$ cat config.mk
export PLATFORM = ihp-sg13g2
export DESIGN_NAME = keypad_scan_rx
export DESIGN_NICKNAME = d
export VERILOG_FILES = /design/src/rtl/keypad_scan_rx.sv
export SDC_FILE = /design/constraint.sdc
export NUM_CORES = 1
export LEC_CHECK = 0
export ABC_AREA = 1
export BUFFER_PORTS_ARGS = -buffer_cell sg13g2_buf_2
export CORE_ASPECT_RATIO = 1.5
export CORE_MARGIN = 22
export CORE_UTILIZATION = 54
export DETAILED_ROUTE_END_ITERATION = 7
export GPL_TIMING_DRIVEN = 0
export PLACE_DENSITY = 0.78
export SLEW_MARGIN = 10
export SYNTH_ARGS = -nofsm -noshare
export SYNTH_HDL_FRONTEND = slang
export SYNTH_SLANG_ARGS = --single-unit
$ cat constraint.sdc
create_clock -name sys_Clock -period 1.6 [get_ports sys_Clock]
set_input_delay 0.08 -clock sys_Clock [delete_from_list [all_inputs] [get_ports sys_Clock]]
set_output_delay 0.08 -clock sys_Clock [all_outputs]
set_load 0.005 [all_outputs]
$ cat src/rtl/keypad_scan_rx.sv
// keypad_scan_rx: 4x4 matrix keypad scanner with per-press debounce and a key-code FIFO.
// Define KEYPAD_AUTOREPEAT_EN to build the held-key auto-repeat counter.
module keypad_scan_rx #(
  parameter int SCAN_TICKS     = 50000,
  parameter int DEBOUNCE_SCANS = 4,
  parameter int FIFO_DEPTH     = 4,
  parameter int REPEAT_SCANS   = 32
) (
  input  logic                        sys_Clock,
  input  logic                        Reset,
  output logic [3:0]                  col_sel,
  input  logic [3:0]                  row_in,
  output logic [3:0]                  key_code,
  output logic                        key_valid,
  input  logic                        key_ack,
  output logic [$clog2(FIFO_DEPTH):0] key_count,
  output logic                        overflow,
  input  logic                        clr_ovf
);
  localparam int TW = $clog2(SCAN_TICKS);
  localparam int DW = $clog2(DEBOUNCE_SCANS + 1);
  localparam int PW = $clog2(FIFO_DEPTH);
  localparam int CW = PW + 1;
  localparam logic [TW-1:0] TICK_LAST = TW'(SCAN_TICKS - 1);
  localparam logic [TW-1:0] TICK_ONE  = TW'(1);
  localparam logic [DW-1:0] DB_LAST   = DW'(DEBOUNCE_SCANS);
  localparam logic [DW-1:0] DB_ONE    = DW'(1);
  localparam logic [DW-1:0] DB_ZERO   = DW'(0);
  localparam logic [PW-1:0] PTR_ONE   = PW'(1);
  localparam logic [CW-1:0] CNT_ONE   = CW'(1);
  localparam logic [CW-1:0] CNT_ZERO  = CW'(0);
  localparam logic [CW-1:0] CNT_FULL  = CW'(FIFO_DEPTH);

  if (SCAN_TICKS < 4 || FIFO_DEPTH < 2 || REPEAT_SCANS < 1) begin : g_param_check
    $error("keypad_scan_rx: illegal parameter set");
  end

  typedef enum logic [1:0] {IDLE = 2'd0, DEBOUNCE = 2'd1, PRESSED = 2'd2, RELEASE = 2'd3} state_t;

  function automatic logic [2:0] ones4(input logic [3:0] v);
    ones4 = {2'b00, v[0]} + {2'b00, v[1]} + {2'b00, v[2]} + {2'b00, v[3]};
  endfunction

  function automatic logic [1:0] row_idx(input logic [3:0] v);
    case (v)
      4'b0001: row_idx = 2'd0;
      4'b0010: row_idx = 2'd1;
      4'b0100: row_idx = 2'd2;
      4'b1000: row_idx = 2'd3;
      default: row_idx = 2'd0;
    endcase
  endfunction

  logic          rst_meta_r, rst_n_r;
  logic [3:0]    row_meta_r, row_sync_r;
  logic [TW-1:0] tick_cnt_r;
  logic [1:0]    col_r;
  logic [3:0]    col_sel_r;
  logic [1:0]    acc_n_r;
  logic [3:0]    acc_code_r;
  logic          slot_end_s, scan_done_s, one_s, none_s;
  logic [3:0]    hits_s, scan_code_s;
  logic [2:0]    hit_n_s, sum_s;
  logic [1:0]    scan_n_s;

  // Reset synchronizer: assert immediately, release on the clock.
  always_ff @(posedge sys_Clock or negedge Reset) begin
    if (!Reset) begin
      rst_meta_r <= 1'b0;
      rst_n_r    <= 1'b0;
    end else begin
      rst_meta_r <= 1'b1;
      rst_n_r    <= rst_meta_r;
    end
  end

  // Two-stage synchronizer for the asynchronous row sense lines.
  always_ff @(posedge sys_Clock or negedge rst_n_r) begin
    if (!rst_n_r) begin
      row_meta_r <= 4'hF;
      row_sync_r <= 4'hF;
    end else begin
      row_meta_r <= row_in;
      row_sync_r <= row_meta_r;
    end
  end

  // Key count is saturated at 2 since only NONE/ONE/MULTI matter.
  always_comb begin
    slot_end_s  = (tick_cnt_r == TICK_LAST);
    scan_done_s = slot_end_s && (col_r == 2'd3);
    hits_s      = ~row_sync_r;
    hit_n_s     = ones4(hits_s);
    sum_s       = {1'b0, acc_n_r} + hit_n_s;
    if (sum_s >= 3'd2) scan_n_s = 2'd2;
    else scan_n_s = sum_s[1:0];
    if ((acc_n_r == 2'd0) && (hit_n_s == 3'd1)) scan_code_s = {row_idx(hits_s), col_r};
    else scan_code_s = acc_code_r;
    one_s  = (scan_n_s == 2'd1);
    none_s = (scan_n_s == 2'd0);
  end

  // Column timing and per-scan key accumulation.
  always_ff @(posedge sys_Clock or negedge rst_n_r) begin
    if (!rst_n_r) begin
      tick_cnt_r <= {TW{1'b0}};
      col_r      <= 2'd0;
      col_sel_r  <= 4'b1110;
      acc_n_r    <= 2'd0;
      acc_code_r <= 4'd0;
    end else if (slot_end_s) begin
      tick_cnt_r <= {TW{1'b0}};
      col_r      <= col_r + 2'd1;
      col_sel_r  <= ~(4'b0001 << (col_r + 2'd1));
      if (col_r == 2'd3) begin
        acc_n_r    <= 2'd0;
        acc_code_r <= 4'd0;
      end else begin
        acc_n_r    <= scan_n_s;
        acc_code_r <= scan_code_s;
      end
    end else begin
      tick_cnt_r <= tick_cnt_r + TICK_ONE;
    end
  end

  state_t        state_r;
  logic [DW-1:0] cnt_r;
  logic [3:0]    cand_r, push_code_r;
  logic          push_r;
`ifdef KEYPAD_AUTOREPEAT_EN
  localparam int RW = $clog2(REPEAT_SCANS + 1);
  localparam logic [RW-1:0] REP_LAST = RW'(REPEAT_SCANS);
  localparam logic [RW-1:0] REP_ONE  = RW'(1);
  logic [RW-1:0] rep_cnt_r;
`endif

  // Debounce FSM, advanced once per completed scan; push_r is a one-cycle strobe.
  always_ff @(posedge sys_Clock or negedge rst_n_r) begin
    if (!rst_n_r) begin
      state_r     <= IDLE;
      cnt_r       <= DB_ZERO;
      cand_r      <= 4'd0;
      push_r      <= 1'b0;
      push_code_r <= 4'd0;
`ifdef KEYPAD_AUTOREPEAT_EN
      rep_cnt_r   <= {RW{1'b0}};
`endif
    end else begin
      push_r <= 1'b0;
      if (scan_done_s) begin
        case (state_r)
          IDLE: begin
            if (one_s) begin
              state_r <= DEBOUNCE;
              cand_r  <= scan_code_s;
              cnt_r   <= DB_ONE;
            end
          end
          DEBOUNCE: begin
            if (one_s && (scan_code_s == cand_r)) begin
              if ((cnt_r + DB_ONE) == DB_LAST) begin
                push_r      <= 1'b1;
                push_code_r <= cand_r;
                state_r     <= PRESSED;
                cnt_r       <= DB_ZERO;
              end else begin
                cnt_r <= cnt_r + DB_ONE;
              end
            end else if (one_s) begin
              cand_r <= scan_code_s;
              cnt_r  <= DB_ONE;
            end else begin
              state_r <= IDLE;
              cnt_r   <= DB_ZERO;
            end
          end
          PRESSED: begin
            if (none_s) begin
              state_r <= RELEASE;
              cnt_r   <= DB_ONE;
`ifdef KEYPAD_AUTOREPEAT_EN
              rep_cnt_r <= {RW{1'b0}};
            end else if (one_s && (scan_code_s == cand_r)) begin
              if ((rep_cnt_r + REP_ONE) == REP_LAST) begin
                push_r      <= 1'b1;
                push_code_r <= cand_r;
                rep_cnt_r   <= {RW{1'b0}};
              end else begin
                rep_cnt_r <= rep_cnt_r + REP_ONE;
              end
`endif
            end
          end
          RELEASE: begin
            if (none_s) begin
              if ((cnt_r + DB_ONE) == DB_LAST) begin
                state_r <= IDLE;
                cnt_r   <= DB_ZERO;
              end else begin
                cnt_r <= cnt_r + DB_ONE;
              end
            end else begin
              state_r <= PRESSED;
              cnt_r   <= DB_ZERO;
            end
          end
          default: begin
            state_r <= IDLE;
            cnt_r   <= DB_ZERO;
          end
        endcase
      end
    end
  end

  logic [3:0]    mem_r [FIFO_DEPTH];
  logic [PW-1:0] wr_ptr_r, rd_ptr_r, rd_next_s;
  logic [CW-1:0] count_r, count_next_s;
  logic [3:0]    key_code_r, head_next_s;
  logic          key_valid_r, overflow_r, full_s, pop_s, push_acc_s;

  // A pop frees the slot the same cycle, so a push on full is kept when popping.
  always_comb begin
    full_s     = (count_r == CNT_FULL);
    pop_s      = key_ack && (count_r != CNT_ZERO);
    push_acc_s = push_r && (!full_s || pop_s);
    if (pop_s) rd_next_s = rd_ptr_r + PTR_ONE;
    else rd_next_s = rd_ptr_r;
    case ({push_acc_s, pop_s})
      2'b10:   count_next_s = count_r + CNT_ONE;
      2'b01:   count_next_s = count_r - CNT_ONE;
      default: count_next_s = count_r;
    endcase
    if (count_next_s == CNT_ZERO) head_next_s = key_code_r;
    else if (push_acc_s && (rd_next_s == wr_ptr_r)) head_next_s = push_code_r;
    else head_next_s = mem_r[rd_next_s];
  end

  // FIFO storage, pointers, registered head and sticky overflow.
  always_ff @(posedge sys_Clock or negedge rst_n_r) begin
    if (!rst_n_r) begin
      for (int i = 0; i < FIFO_DEPTH; i++) mem_r[i] <= 4'd0;
      wr_ptr_r    <= {PW{1'b0}};
      rd_ptr_r    <= {PW{1'b0}};
      count_r     <= CNT_ZERO;
      key_code_r  <= 4'd0;
      key_valid_r <= 1'b0;
      overflow_r  <= 1'b0;
    end else begin
      if (push_acc_s) begin
        mem_r[wr_ptr_r] <= push_code_r;
        wr_ptr_r        <= wr_ptr_r + PTR_ONE;
      end
      rd_ptr_r    <= rd_next_s;
      count_r     <= count_next_s;
      key_code_r  <= head_next_s;
      key_valid_r <= (count_next_s != CNT_ZERO);
      if (push_r && full_s && !pop_s) overflow_r <= 1'b1;
      else if (clr_ovf) overflow_r <= 1'b0;
    end
  end

  assign col_sel   = col_sel_r;
  assign key_code  = key_code_r;
  assign key_valid = key_valid_r;
  assign key_count = count_r;
  assign overflow  = overflow_r;

endmodule

==> results of run 1 <==
-- how the worst min path moves through the flow --
| stage | start | end | slack, ns |
|---|---|---|---|
| floorplan | row_in[0] | row_meta_r[0]$_DFF_PN1_ | 0.13 |
| global placement | row_meta_r[1]$_DFF_PN1_ | row_sync_r[1]$_DFF_PN1_ | 0.18 |
| detailed placement | row_meta_r[3]$_DFF_PN1_ | row_sync_r[3]$_DFF_PN1_ | 0.18 |
| CTS | key_ack | wr_ptr_r[0]$_DFFE_PN0P_ | 0.1 |
| global route | key_ack | wr_ptr_r[0]$_DFFE_PN0P_ | 0.06 |
| finish | key_ack | wr_ptr_r[0]$_DFFE_PN0P_ | 0.07 |
-- cell usage after synthesis, drive strengths merged --
library cell,n,share of area
nor2b,4,0.0057
dfrbpq,81,0.57
o21ai,40,0.052
tiehi,1,0.0010
xnor2,16,0.033
nand4,2,0.0031
nor3,13,0.018
a22oi,5,0.0078
or3,2,0.0036
buf,5,0.0075
nor4,5,0.0094
xor2,4,0.0083
a21oi,29,0.038
nor2,39,0.044
nand2,102,0.11
nand3,18,0.023
nand2b,6,0.0078
and3,1,0.0018
inv,65,0.051
and2,1,0.0013
-- per-layer routing --
metal / up-vias / GRT usage
Metal5: - / 0
Metal4: 3 / 0.00130
Metal3: 96 / 0.0840
Metal2: 1421 / 0.188
Metal1: 1657 / -
-- sequential cells by signal, summed over array words and instances (netlist names), 2 cells and up --
name and cells:
acc_code_r 4, acc_n_r 2, cand_r 4, cnt_r 3, col_r 2, col_sel 4, key_code 4, key_count 3
mem_r 16, push_code_r 4, rd_ptr_r 2, row_meta_r 4, row_sync_r 4, state_r 2, tick_cnt_r 16, wr_ptr_r 2
-- cell families after synthesis --
family / after synthesis
xor+xnor: 20
compound gates: 74
buf+inv: 70
other cells: 1
flops: 81
simple gates: 193
-- cell usage in the layout (no fill, tap or decap), types with 2 or more instances in the layout --
cell            n
nand2_1        76
a22oi_1         5
a21oi_1        24
buf_1          40
nand3_1        18
inv_1          73
dfrbpq_1       71
or3_1           2
nand4_1         2
o21ai_1        40
xnor2_1        16
xor2_1          4
nor2_2         11
nor3_1         12
dlygate4sd3_1   7
buf_4           3
inv_2           6
nor2b_2         2
a21oi_2         5
nor2_1         28
buf_2          23
buf_8          18
nor4_1          4
nand2_2        26
nand2b_1        6
dfrbpq_2       10
nor2b_1         2
-- power groups by stage --
stage               clock (µW)  combinational [µW]  sequential, µW
global placement             0                 545            3010
finish                    1320                 705            2970
detailed placement           0                 604            2990
global route              1430                 780            2980
CTS                       1350                 636            2970
floorplan                    0                 362            3000
-- cell type report --
cell class              count  area share
flip-flops and latches     81       0.486
multi-input cells         287       0.326
repair buffers             69      0.0776
clock buffers              17      0.0478
inverters                  65      0.0451
clock inverters            15     0.00995
plain buffers               5     0.00641
tie cells                   1    0.000885
-- worst reg2reg max path, stage delays in order, from the launching register on --
cell	delay [ns]
dfrbpq_2	0.21
nand2_2	0.09
inv_2	0.05
nor2_1	0.04
nand2_1	0.06
nand3_1	0.09
nor2_2	0.09
buf_2	0.10
o21ai_1	0.10
o21ai_1	0.14
nor2_2	0.07
nand3_1	0.04
buf_4	0.10
nand3_1	0.10
buf_8	0.11
o21ai_1	0.08
-- stage by stage --
stage / power, µW / hold WS (ns) / setup TNS, ns
after global placement: 3560 / 0.185 / -0.278
after floorplan: 3360 / 0.131 / 0
after global routing: 5190 / 0.0574 / -1.34
after CTS: 4950 / 0.0979 / -0.00299
after detailed placement: 3600 / 0.184 / -1.43
final: 5000 / 0.0679 / -0.0213
-- repair_timing --
item / CTS / global route
pin swaps: 11 / 19
endpoints found under the hold margin: 7 / 0
hold buffers: 7 / 0
setup buffers: 10 / 14
setup endpoints to repair: 18 / 19
resized for setup: 17 / 28
==> results_dict.tcl, run 1 <==
set metrics [dict create \
    reg2reg_depth 15 \
    power_frac_comb 0.141 \
    skew_ns 0.0114 \
    fin_ws_ns -0.0139 \
    worstPathMaxFanout 8 \
    synth-simple-area-share 0.232 \
    maxCapViolCount 0 \
    grtUsageTotal 0.0656 \
    dieHeight_um 183 \
    cp-endpoint "cand_r[2]$_DFFE_PN0P_" \
    antenna_cells 0 \
    crit_chain "nand2_2 > inv_2 > nor2_1 > nand2_1 > nand3_1 > nor2_2 > buf_2 > o21ai_1 > o21ai_1 > nor2_2 > nand3_1 > buf_4 > nand3_1 > buf_8 > o21ai_1" \
    crit_cells 15 \
    dr_wl_metal4_um 721 \
    clk_latency_ns 0.34 \
    ioPinCount 21 \
    ys_seq_area_frac 0.569 \
    crit_path_start_kind "register" \
    p_int_uw 4000 \
    outcome "finished with violations" \
    setup_violations 4 \
    grt_pass1_wl_um 18100 \
    place_ws_ns -0.179 \
    metal3WireLength_um 4230 \
    post_drt_via_cell_ratio 5.88 \
    regToRegEndpoint "cand_r[2]$_DFFE_PN0P_" \
    synth_comb_area_leader "simple AND/OR/NAND/NOR gates" \
    cts-root-buf "buf_4" \
    cts_sinks 81 \
    antenna_found_initial 0 \
    cp_num_buf_inv 4 \
    regArea_um2 3990 \
    dpl.cell_count 477 \
    first_global_vias 2979 \
    hold_depth 5 \
    crit_family "simple AND/OR/NAND/NOR gates" \
    die_w_um 137 \
    fin_crit_sh 1.01 \
    crit_start "row_sync_r[1]$_DFF_PN1_" \
    slew_viol_final 0 \
    ys.warnings.count 1 \
    drive_gt1_frac 0.198 \
    cp.required_ns 1.81 \
    core_um2 12600 \
    remaining_drc_errors 0 \
    clk_pin_slew_ns 0.04 \
    dr.max_layer_used "Metal5" \
    syn_inst 439 \
    drv_fanout 1 \
    ys_ff_latch 81 \
    synth_area_um2 6970 \
    num-fill-cells 608 \
    synth_fp_nets 447 \
    synth_compound_area_frac 0.0976 \
    gp_congestion 0.480 \
    worstReg2RegStart "row_sync_r[1]$_DFF_PN1_" \
    cp-end-kind "register" \
    wl_metal2_um 6530 \
    clockBufferDepth 2 \
    nets 535 \
    overflow 0 \
    fmax_ghz 0.620 \
    worstPathArrival_ns 1.82 \
    path_class "register to register" \
    ant_nets 0 \
    post_drt_wl_per_cell_um 21.3 \
    slew_headroom 0.896 \
    syn_to_final_growth_pct 17.7 \
    synth_mux_area_frac 0 \
    synth_cell_types 27 \
    crit_slowest_cell "dfrbpq_2" \
    io_buffer_count 20 \
    num_vias 3177 \
    fin_cells 540 \
    reg2reg_slack_ns -0.01 \
    dpl_cell_area_um2 7280 \
    cts_made_buffers 17 \
    drt-total-wl_um 11500 \
    failed_checks "fanout limit, setup timing" \
    p_switching_uw 994 \
    swShare 0.199 \
    drtIter0Drc 179 \
    power_density_nw_per_um2 609 \
    grt_max_degree 17 \
    drt_pass1_iterations 4 \
    htree_levels 4 \
    die-area_um2 25000 \
    utilization 0.651 \
    slowest_delay_ns 0.21 \
    taps 0 \
    hold_viol_final 0 \
    p_seq_frac 0.595 \
    rsz0062_at_grt "yes" \
    fin_crit_ns 1.61 \
    ir_worst_vdd_uv 9750 \
    tritoncts "done" \
    power_frac_clock 0.264 \
    rows 36 \
    start_util 0.553 \
    multi_input_area_um2 2680 \
    max_slew.worst_pin.slew_ns 0.260 \
    hpwl_um 8290 \
    avgSynthCellArea_um2 15.9 \
    p_leak_uw 0.326 \
    synth-xor-area-share 0.0416 \
    min_path_type "input port to register" \
    stdcell_area_um2 8200 \
]
Power figures use the tool's default switching activity.
==> run 2: changes to the inputs <==
--- a/config.mk
+++ b/config.mk
@@ -5,14 +5,13 @@
 export SDC_FILE = /design/constraint.sdc
 export NUM_CORES = 1
 export LEC_CHECK = 0
-export ABC_AREA = 1
 export BUFFER_PORTS_ARGS = -buffer_cell sg13g2_buf_2
 export CORE_ASPECT_RATIO = 1.5
 export CORE_MARGIN = 22
 export CORE_UTILIZATION = 54
 export DETAILED_ROUTE_END_ITERATION = 7
 export GPL_TIMING_DRIVEN = 0
-export PLACE_DENSITY = 0.78
+export PLACE_DENSITY = 0.77
 export SLEW_MARGIN = 10
 export SYNTH_ARGS = -nofsm -noshare
 export SYNTH_HDL_FRONTEND = slang
==> results_dict.tcl, run 2 <==
set metrics [dict create \
    synth_cell_types 39 \
    antenna_found_initial 0 \
    p_seq_frac 0.540 \
    num_vias 2864 \
    setup_violations 6 \
    clockBufferDepth 2 \
    post_drt_via_cell_ratio 6.09 \
    dpl.cell_count 406 \
    crit_slowest_cell "nor4_2" \
    crit_path_start_kind "register" \
    fin_ws_ns -0.0100 \
    drive_gt1_frac 0.174 \
    final_cell_mix "dfrbpq_1, buf_1, inv_1" \
    drt_pass1_iterations 4 \
    grt_pass1_wl_um 18200 \
    power_frac_clock 0.430 \
    rsz0062_at_grt "yes" \
    cts-root-buf "buf_8" \
    rows 37 \
    synth_area_um2 7200 \
    yosysMostFrequentCell "dfrbpq_1" \
    worstPathArrival_ns 1.79 \
    htree_levels 4 \
    ioPinCount 21 \
    outcome "finished with violations" \
    slowest_delay_ns 0.24 \
    fmax_ghz 0.621 \
    ant_nets 0 \
    max_slew.worst_pin.slew_ns 0.415 \
    hold_depth 3 \
    skew_ns 0.00488 \
    p_leak_uw 0.339 \
    remaining_drc_errors 0 \
    dieHeight_um 185 \
    fin_cells 470 \
    slew_viol_final 0 \
    fin_crit_sh 1.01 \
    grt_max_degree 17 \
    top_regs "mem_r (16), tick_cnt_r (16)" \
    hold_viol_final 0 \
    crit_family "simple AND/OR/NAND/NOR gates" \
    avgSynthCellArea_um2 19.9 \
    ys.warnings.count 1 \
    syn_inst 362 \
    grtUsageTotal 0.0643 \
    clk_pin_slew_ns 0.03 \
    slew_headroom 0.834 \
    start_util 0.547 \
    cts_sinks 81 \
    synth_fp_nets 370 \
    io_buffer_count 20 \
    taps 0 \
    synth_top_area_share 0.551 \
    path_class "register to register" \
    first_global_vias 2891 \
    core_um2 13200 \
    drv_fanout 1 \
    overflow 0 \
    gp_congestion 0.490 \
    post_drt_wl_per_cell_um 24.1 \
    final_common_cell "dfrbpq_1" \
    die_w_um 138 \
    regToRegEndpoint "push_code_r[0]$_DFFE_PN0P_" \
    crit_chain "buf_16 > xor2_1 > buf_1 > nand3_1 > nand4_1 > o21ai_1 > nor4_2 > and3_1 > buf_8 > mux2_1" \
    swShare 0.147 \
    synthTopCellsByArea "dfrbpq_1, mux2_1, xnor2_1" \
    cts_made_buffers 17 \
    min_to "overflow$_DFFE_PN0P_" \
    drtIter0Drc 189 \
    ys_seq_area_frac 0.551 \
    clk_latency_ns 0.29 \
    syn_to_final_growth_pct 22.5 \
    p_switching_uw 749 \
    min-delay-start "key_ack" \
    place_ws_ns -0.343 \
    power_density_nw_per_um2 577 \
    ys.flop_type "dfrbpq_1" \
    ir_worst_vdd_uv 5570 \
    totalPowerFinal_uw 5090 \
    antenna_cells 0 \
    reg2reg_depth 10 \
    worstPathMaxFanout 7 \
    p_int_uw 4340 \
    worstReg2RegStart "row_sync_r[2]$_DFF_PN1_" \
    hpwl_um 7800 \
    maxCapViolCount 0 \
    num-fill-cells 599 \
    power_frac_comb 0.030 \
    synth_commonest_cells "dfrbpq_1, mux2_1, inv_1, nand2_1, nor2_1" \
    min_path_type "input port to register" \
    reg2reg_slack_ns -0.01 \
    synth_top_cell_by_area "dfrbpq_1" \
    failed_checks "fanout limit, setup timing" \
    cp-end-kind "register" \
    fin_crit_ns 1.61 \
    nets 465 \
    final.setup.tns_ns -0.0187 \
    cp.required_ns 1.78 \
    cp_num_buf_inv 3 \
    ys_ff_latch 81 \
    tritoncts "done" \
    drt-total-wl_um 11300 \
    die-area_um2 25600 \
]
-- run 2: cell types whose count changed after synthesis, moves of 5 or more --
cell	before	now
a21o_1	0	7
a21oi_1	29	14
and2_1	1	7
and3_1	1	6
inv_1	64	28
mux2_1	0	34
nand2_1	87	25
nand2_2	15	1
nand3_1	18	12
nor2_1	33	24
nor2b_1	3	9
o21ai_1	40	22
-- run 2: through the flow --
| stage | util | instance area [µm²] | hold slack [ns] |
|---|---|---|---|
| floorplan | - | 7200 | 0.131 |
| global placement | 0.561 | 7380 | 0.184 |
| detailed placement | 0.574 | 7560 | 0.184 |
| CTS | 0.661 | 8700 | 0.0875 |
| global route | 0.670 | 8820 | 0.110 |
| finish | 0.670 | 8820 | 0.0981 |
-- run 2: worst max path at each step --
stage                                        from                         end  slack [ns]  cells past startpoint
after floorplan           row_sync_r[2]$_DFF_PN1_  push_code_r[1]$_DFFE_PN0P_        0.05                     10
after global placement     acc_n_r[1]$_DFFE_PN0P_  push_code_r[2]$_DFFE_PN0P_       -0.14                      8
after detailed placement  row_sync_r[1]$_DFF_PN1_  push_code_r[0]$_DFFE_PN0P_       -0.34                     10
after CTS                 row_sync_r[0]$_DFF_PN1_  push_code_r[0]$_DFFE_PN0P_     0.00007                     11
after global routing      row_sync_r[2]$_DFF_PN1_      state_r[0]$_DFFE_PN0P_       -0.12                     12
final                     row_sync_r[2]$_DFF_PN1_  push_code_r[0]$_DFFE_PN0P_       -0.01                     10
-- run 2: kinds of logic (layout without fill, tap and decap cells) --
logic type      after synthesis  in the layout  synth area share
compound gates               50             50            0.0703
buf+inv                      40            148            0.0509
mux                          39             39             0.110
flops                        81             81             0.551
simple gates                124            124             0.163
other cells                   1              1           0.00101
xor+xnor                     27             27            0.0544
-- run 2: power groups by stage --
stage          Clock, µW  Sequential [µW]  Combinational [µW]
2_1_floorplan          0             2780                69.4
3_3_place_gp           0             2790                86.2
3_5_place_dp           0             2770                 124
4_1_cts             2230             2750                 148
5_1_grt             2310             2750                 164
6_report            2190             2750                 151
-- run 2: timing repair --
item                                    in CTS  in global routing
gates resized for setup                     23                 15
endpoints found under the hold margin        7                  0
hold buffers                                 6                  0
pin swaps                                   17                 14
endpoints found under the setup margin      20                 19
setup buffers                               17                 12
-- run 2: worst reg2reg max path: stages (launching register included) --
cell and delay, ns:
dfrbpq_2 0.22, buf_16 0.09, xor2_1 0.13, buf_1 0.10, nand3_1 0.06, nand4_1 0.12, o21ai_1 0.11, nor4_2 0.24
and3_1 0.18, buf_8 0.09, mux2_1 0.15
-- run 2: cell type report --
type                            instances  area, µm²  area share
Timing Repair Buffer                   79        784      0.0889
Clock buffer                           17        749      0.0850
Inverter                               28        152      0.0173
Sequential cell                        81       3980       0.452
Multi-Input combinational cell        240       2920       0.331
Buffer                                  9        140      0.0158
Clock inverter                         15       81.6     0.00926
Tie cell                                1       7.26    0.000823
-- run 2: metal layers --
metal   wire (µm)  part of all wire  vias to the layer above  track usage
Metal3       4110              0.36                       82       0.0810
Metal1          -                 -                     1514            -
Metal4        533             0.047                        0      0.00112
Metal2       6690              0.59                     1268        0.191
Metal5          0                 0                        -            0
==> run 3: changes to the inputs <==
--- a/config.mk
+++ b/config.mk
@@ -6,12 +6,15 @@
 export NUM_CORES = 1
 export LEC_CHECK = 0
 export BUFFER_PORTS_ARGS = -buffer_cell sg13g2_buf_2
+export CELL_PAD_IN_SITES_DETAIL_PLACEMENT = 1
+export CELL_PAD_IN_SITES_GLOBAL_PLACEMENT = 2
 export CORE_ASPECT_RATIO = 1.5
 export CORE_MARGIN = 22
-export CORE_UTILIZATION = 54
+export CORE_UTILIZATION = 39
 export DETAILED_ROUTE_END_ITERATION = 7
 export GPL_TIMING_DRIVEN = 0
-export PLACE_DENSITY = 0.77
+export PLACE_DENSITY_LB_ADDON = 0.1
+export REMOVE_ABC_BUFFERS = 1
 export SLEW_MARGIN = 10
 export SYNTH_ARGS = -nofsm -noshare
 export SYNTH_HDL_FRONTEND = slang
==> results_dict.tcl, run 3 (synthesized netlist as in run 2, its figures left out) <==
set metrics [dict create \
    remaining_drc_errors 0 \
    stdcell_area_um2 8690 \
    use_metal4 0.00139 \
    power_frac_clock 0.434 \
    drv_fanout 1 \
    max_slew.worst_pin.slew_ns 0.460 \
    power_frac_comb 0.030 \
    reg2reg_slack_ns -0.005 \
    antenna_cells 0 \
    final_common_cell "dfrbpq_1" \
    final.setup.tns_ns -0.00498 \
    grtUsageTotal 0.0567 \
    top_regs "mem_r (16), tick_cnt_r (16)" \
    hold_viol_final 0 \
    drtIter0Drc 155 \
    timing.hold.ws_ns 0.0935 \
    fin_ws_ns -0.00498 \
    overflow 0 \
    outcome "finished with violations" \
    fmax_ghz 0.623 \
    wl_metal2_um 7730 \
    num_vias 2868 \
    path_class "register to register" \
    final_cell_mix "dfrbpq_1, buf_1, inv_1" \
    taps 0 \
    cp.required_ns 1.77 \
    reg2reg_depth 10 \
    hpwl_um 8930 \
    slew_viol_final 0 \
    core_um2 17900 \
    worstPathMaxFanout 6 \
    rows 43 \
    power_density_nw_per_um2 589 \
    metal3WireLength_um 4920 \
    slew_headroom 0.817 \
    drt_pass1_iterations 4 \
    p_seq_frac 0.536 \
    dr_wl_metal4_um 297 \
    p_leak_uw 0.600 \
    dieHeight_um 210 \
    regToRegEndpoint "state_r[1]$_DFFE_PN0P_" \
    cp-end-kind "register" \
    grt_max_degree 17 \
    cts-root-buf "buf_8" \
    clk_latency_ns 0.30 \
    dpl_cell_area_um2 7340 \
    post_drt_wl_per_cell_um 27.7 \
    crit_start "row_sync_r[2]$_DFF_PN1_" \
    post_drt_via_cell_ratio 6.14 \
    ir_worst_vdd_uv 6400 \
    failed_checks "fanout limit, setup timing" \
    worstPathArrival_ns 1.77 \
    cts_made_buffers 17 \
    htree_levels 4 \
    ioPinCount 21 \
    die-area_um2 32600 \
    ant_nets 0 \
    totalPowerFinal_uw 5120 \
    grt-busiest-layer "Metal2" \
    grtUsagemetal3 0.0767 \
    p_int_uw 4330 \
    rsz0062_at_grt "yes" \
    worstReg2RegStart "row_sync_r[2]$_DFF_PN1_" \
    p_switching_uw 784 \
    start_util 0.401 \
    maxCapViolCount 0 \
    gp_congestion 0.481 \
    drt-total-wl_um 12900 \
    swShare 0.153 \
    utilization 0.484 \
    min_path_type "input port to register" \
    cts_sinks 81 \
    nets 462 \
    clockBufferDepth 2 \
    syn_to_final_growth_pct 20.7 \
    die_w_um 155 \
    io_buffer_count 20 \
    fin_crit_ns 1.60 \
    fin_crit_sh 1.00 \
    gr-usage-metal2 0.158 \
    first_global_vias 3125 \
    crit_path_start_kind "register" \
    grt_pass1_wl_um 20600 \
    clk_pin_slew_ns 0.03 \
    cp-endpoint "state_r[1]$_DFFE_PN0P_" \
    skew_ns 0.0107 \
    tritoncts "done" \
    setup_violations 1 \
    antenna_found_initial 0 \
    drive_gt1_frac 0.169 \
]
## run 3: changes by cell type in the layout (fill, tap and decap cells not counted), sizes merged
cell / change
buf: -3
## run 3: worst min path at each step
stage / startpoint / to / slack, ns / depth (start not counted)
final: key_ack / overflow$_DFFE_PN0P_ / 0.09 / 3
after global routing: key_ack / overflow$_DFFE_PN0P_ / 0.11 / 3
after CTS: key_ack / overflow$_DFFE_PN0P_ / 0.08 / 3
after detailed placement: row_meta_r[0]$_DFF_PN1_ / row_sync_r[0]$_DFF_PN1_ / 0.18 / 0
after global placement: row_meta_r[1]$_DFF_PN1_ / row_sync_r[1]$_DFF_PN1_ / 0.18 / 0
after floorplan: row_in[0] / row_meta_r[0]$_DFF_PN1_ / 0.13 / 1
## run 3: stage by stage
step,instances,setup WS [ns]
finish,467,-0.00498
floorplan,350,-0.119
detailed placement,394,-0.359
CTS,461,-0.00654
global route,467,-0.0829
global placement,370,-0.710
## run 3: critical path, stage by stage (launching register included)
cell,delay [ns]
dfrbpq_2,0.19
buf_8,0.08
xor2_1,0.11
mux2_1,0.13
a221oi_1,0.22
o21ai_1,0.16
nor4_2,0.16
buf_1,0.12
buf_2,0.09
nand4_1,0.12
a22oi_1,0.09
## run 3: repair_timing
| item | 4_1_cts | 5_1_grt |
|---|---|---|
| setup buffers | 29 | 9 |
| gates cloned | 0 | 0 |
| hold buffers | 6 | 0 |
| endpoints found under the hold margin | 7 | 0 |
| endpoints found under the setup margin | 18 | 24 |
| pin swaps | 13 | 21 |
| resized for setup | 20 | 15 |
## run 3: per-layer routing
| metal | share of wire | vias up |
|---|---|---|
| Metal1 | - | 1511 |
| Metal2 | 0.60 | 1321 |
| Metal3 | 0.38 | 36 |
| Metal4 | 0.023 | 0 |
| Metal5 | 0 | - |
## run 3: area by class of cell
type / instances / area [µm²]
Clock buffer: 17 / 749
Clock inverter: 15 / 81.6
Fill cell: 1140 / 9250
Inverter: 28 / 152
Multi-Input combinational cell: 240 / 2930
Sequential cell: 81 / 3980
Tie cell: 1 / 7.26
Timing Repair Buffer: 85 / 795
## run 3: power by group through the flow
stage	Clock (µW)	Combinational, µW	Sequential (µW)
finish	2220	151	2750
global route	2350	165	2740
CTS	2250	148	2740
detailed placement	0	115	2770
global placement	0	72.5	2810
floorplan	0	54.3	2790
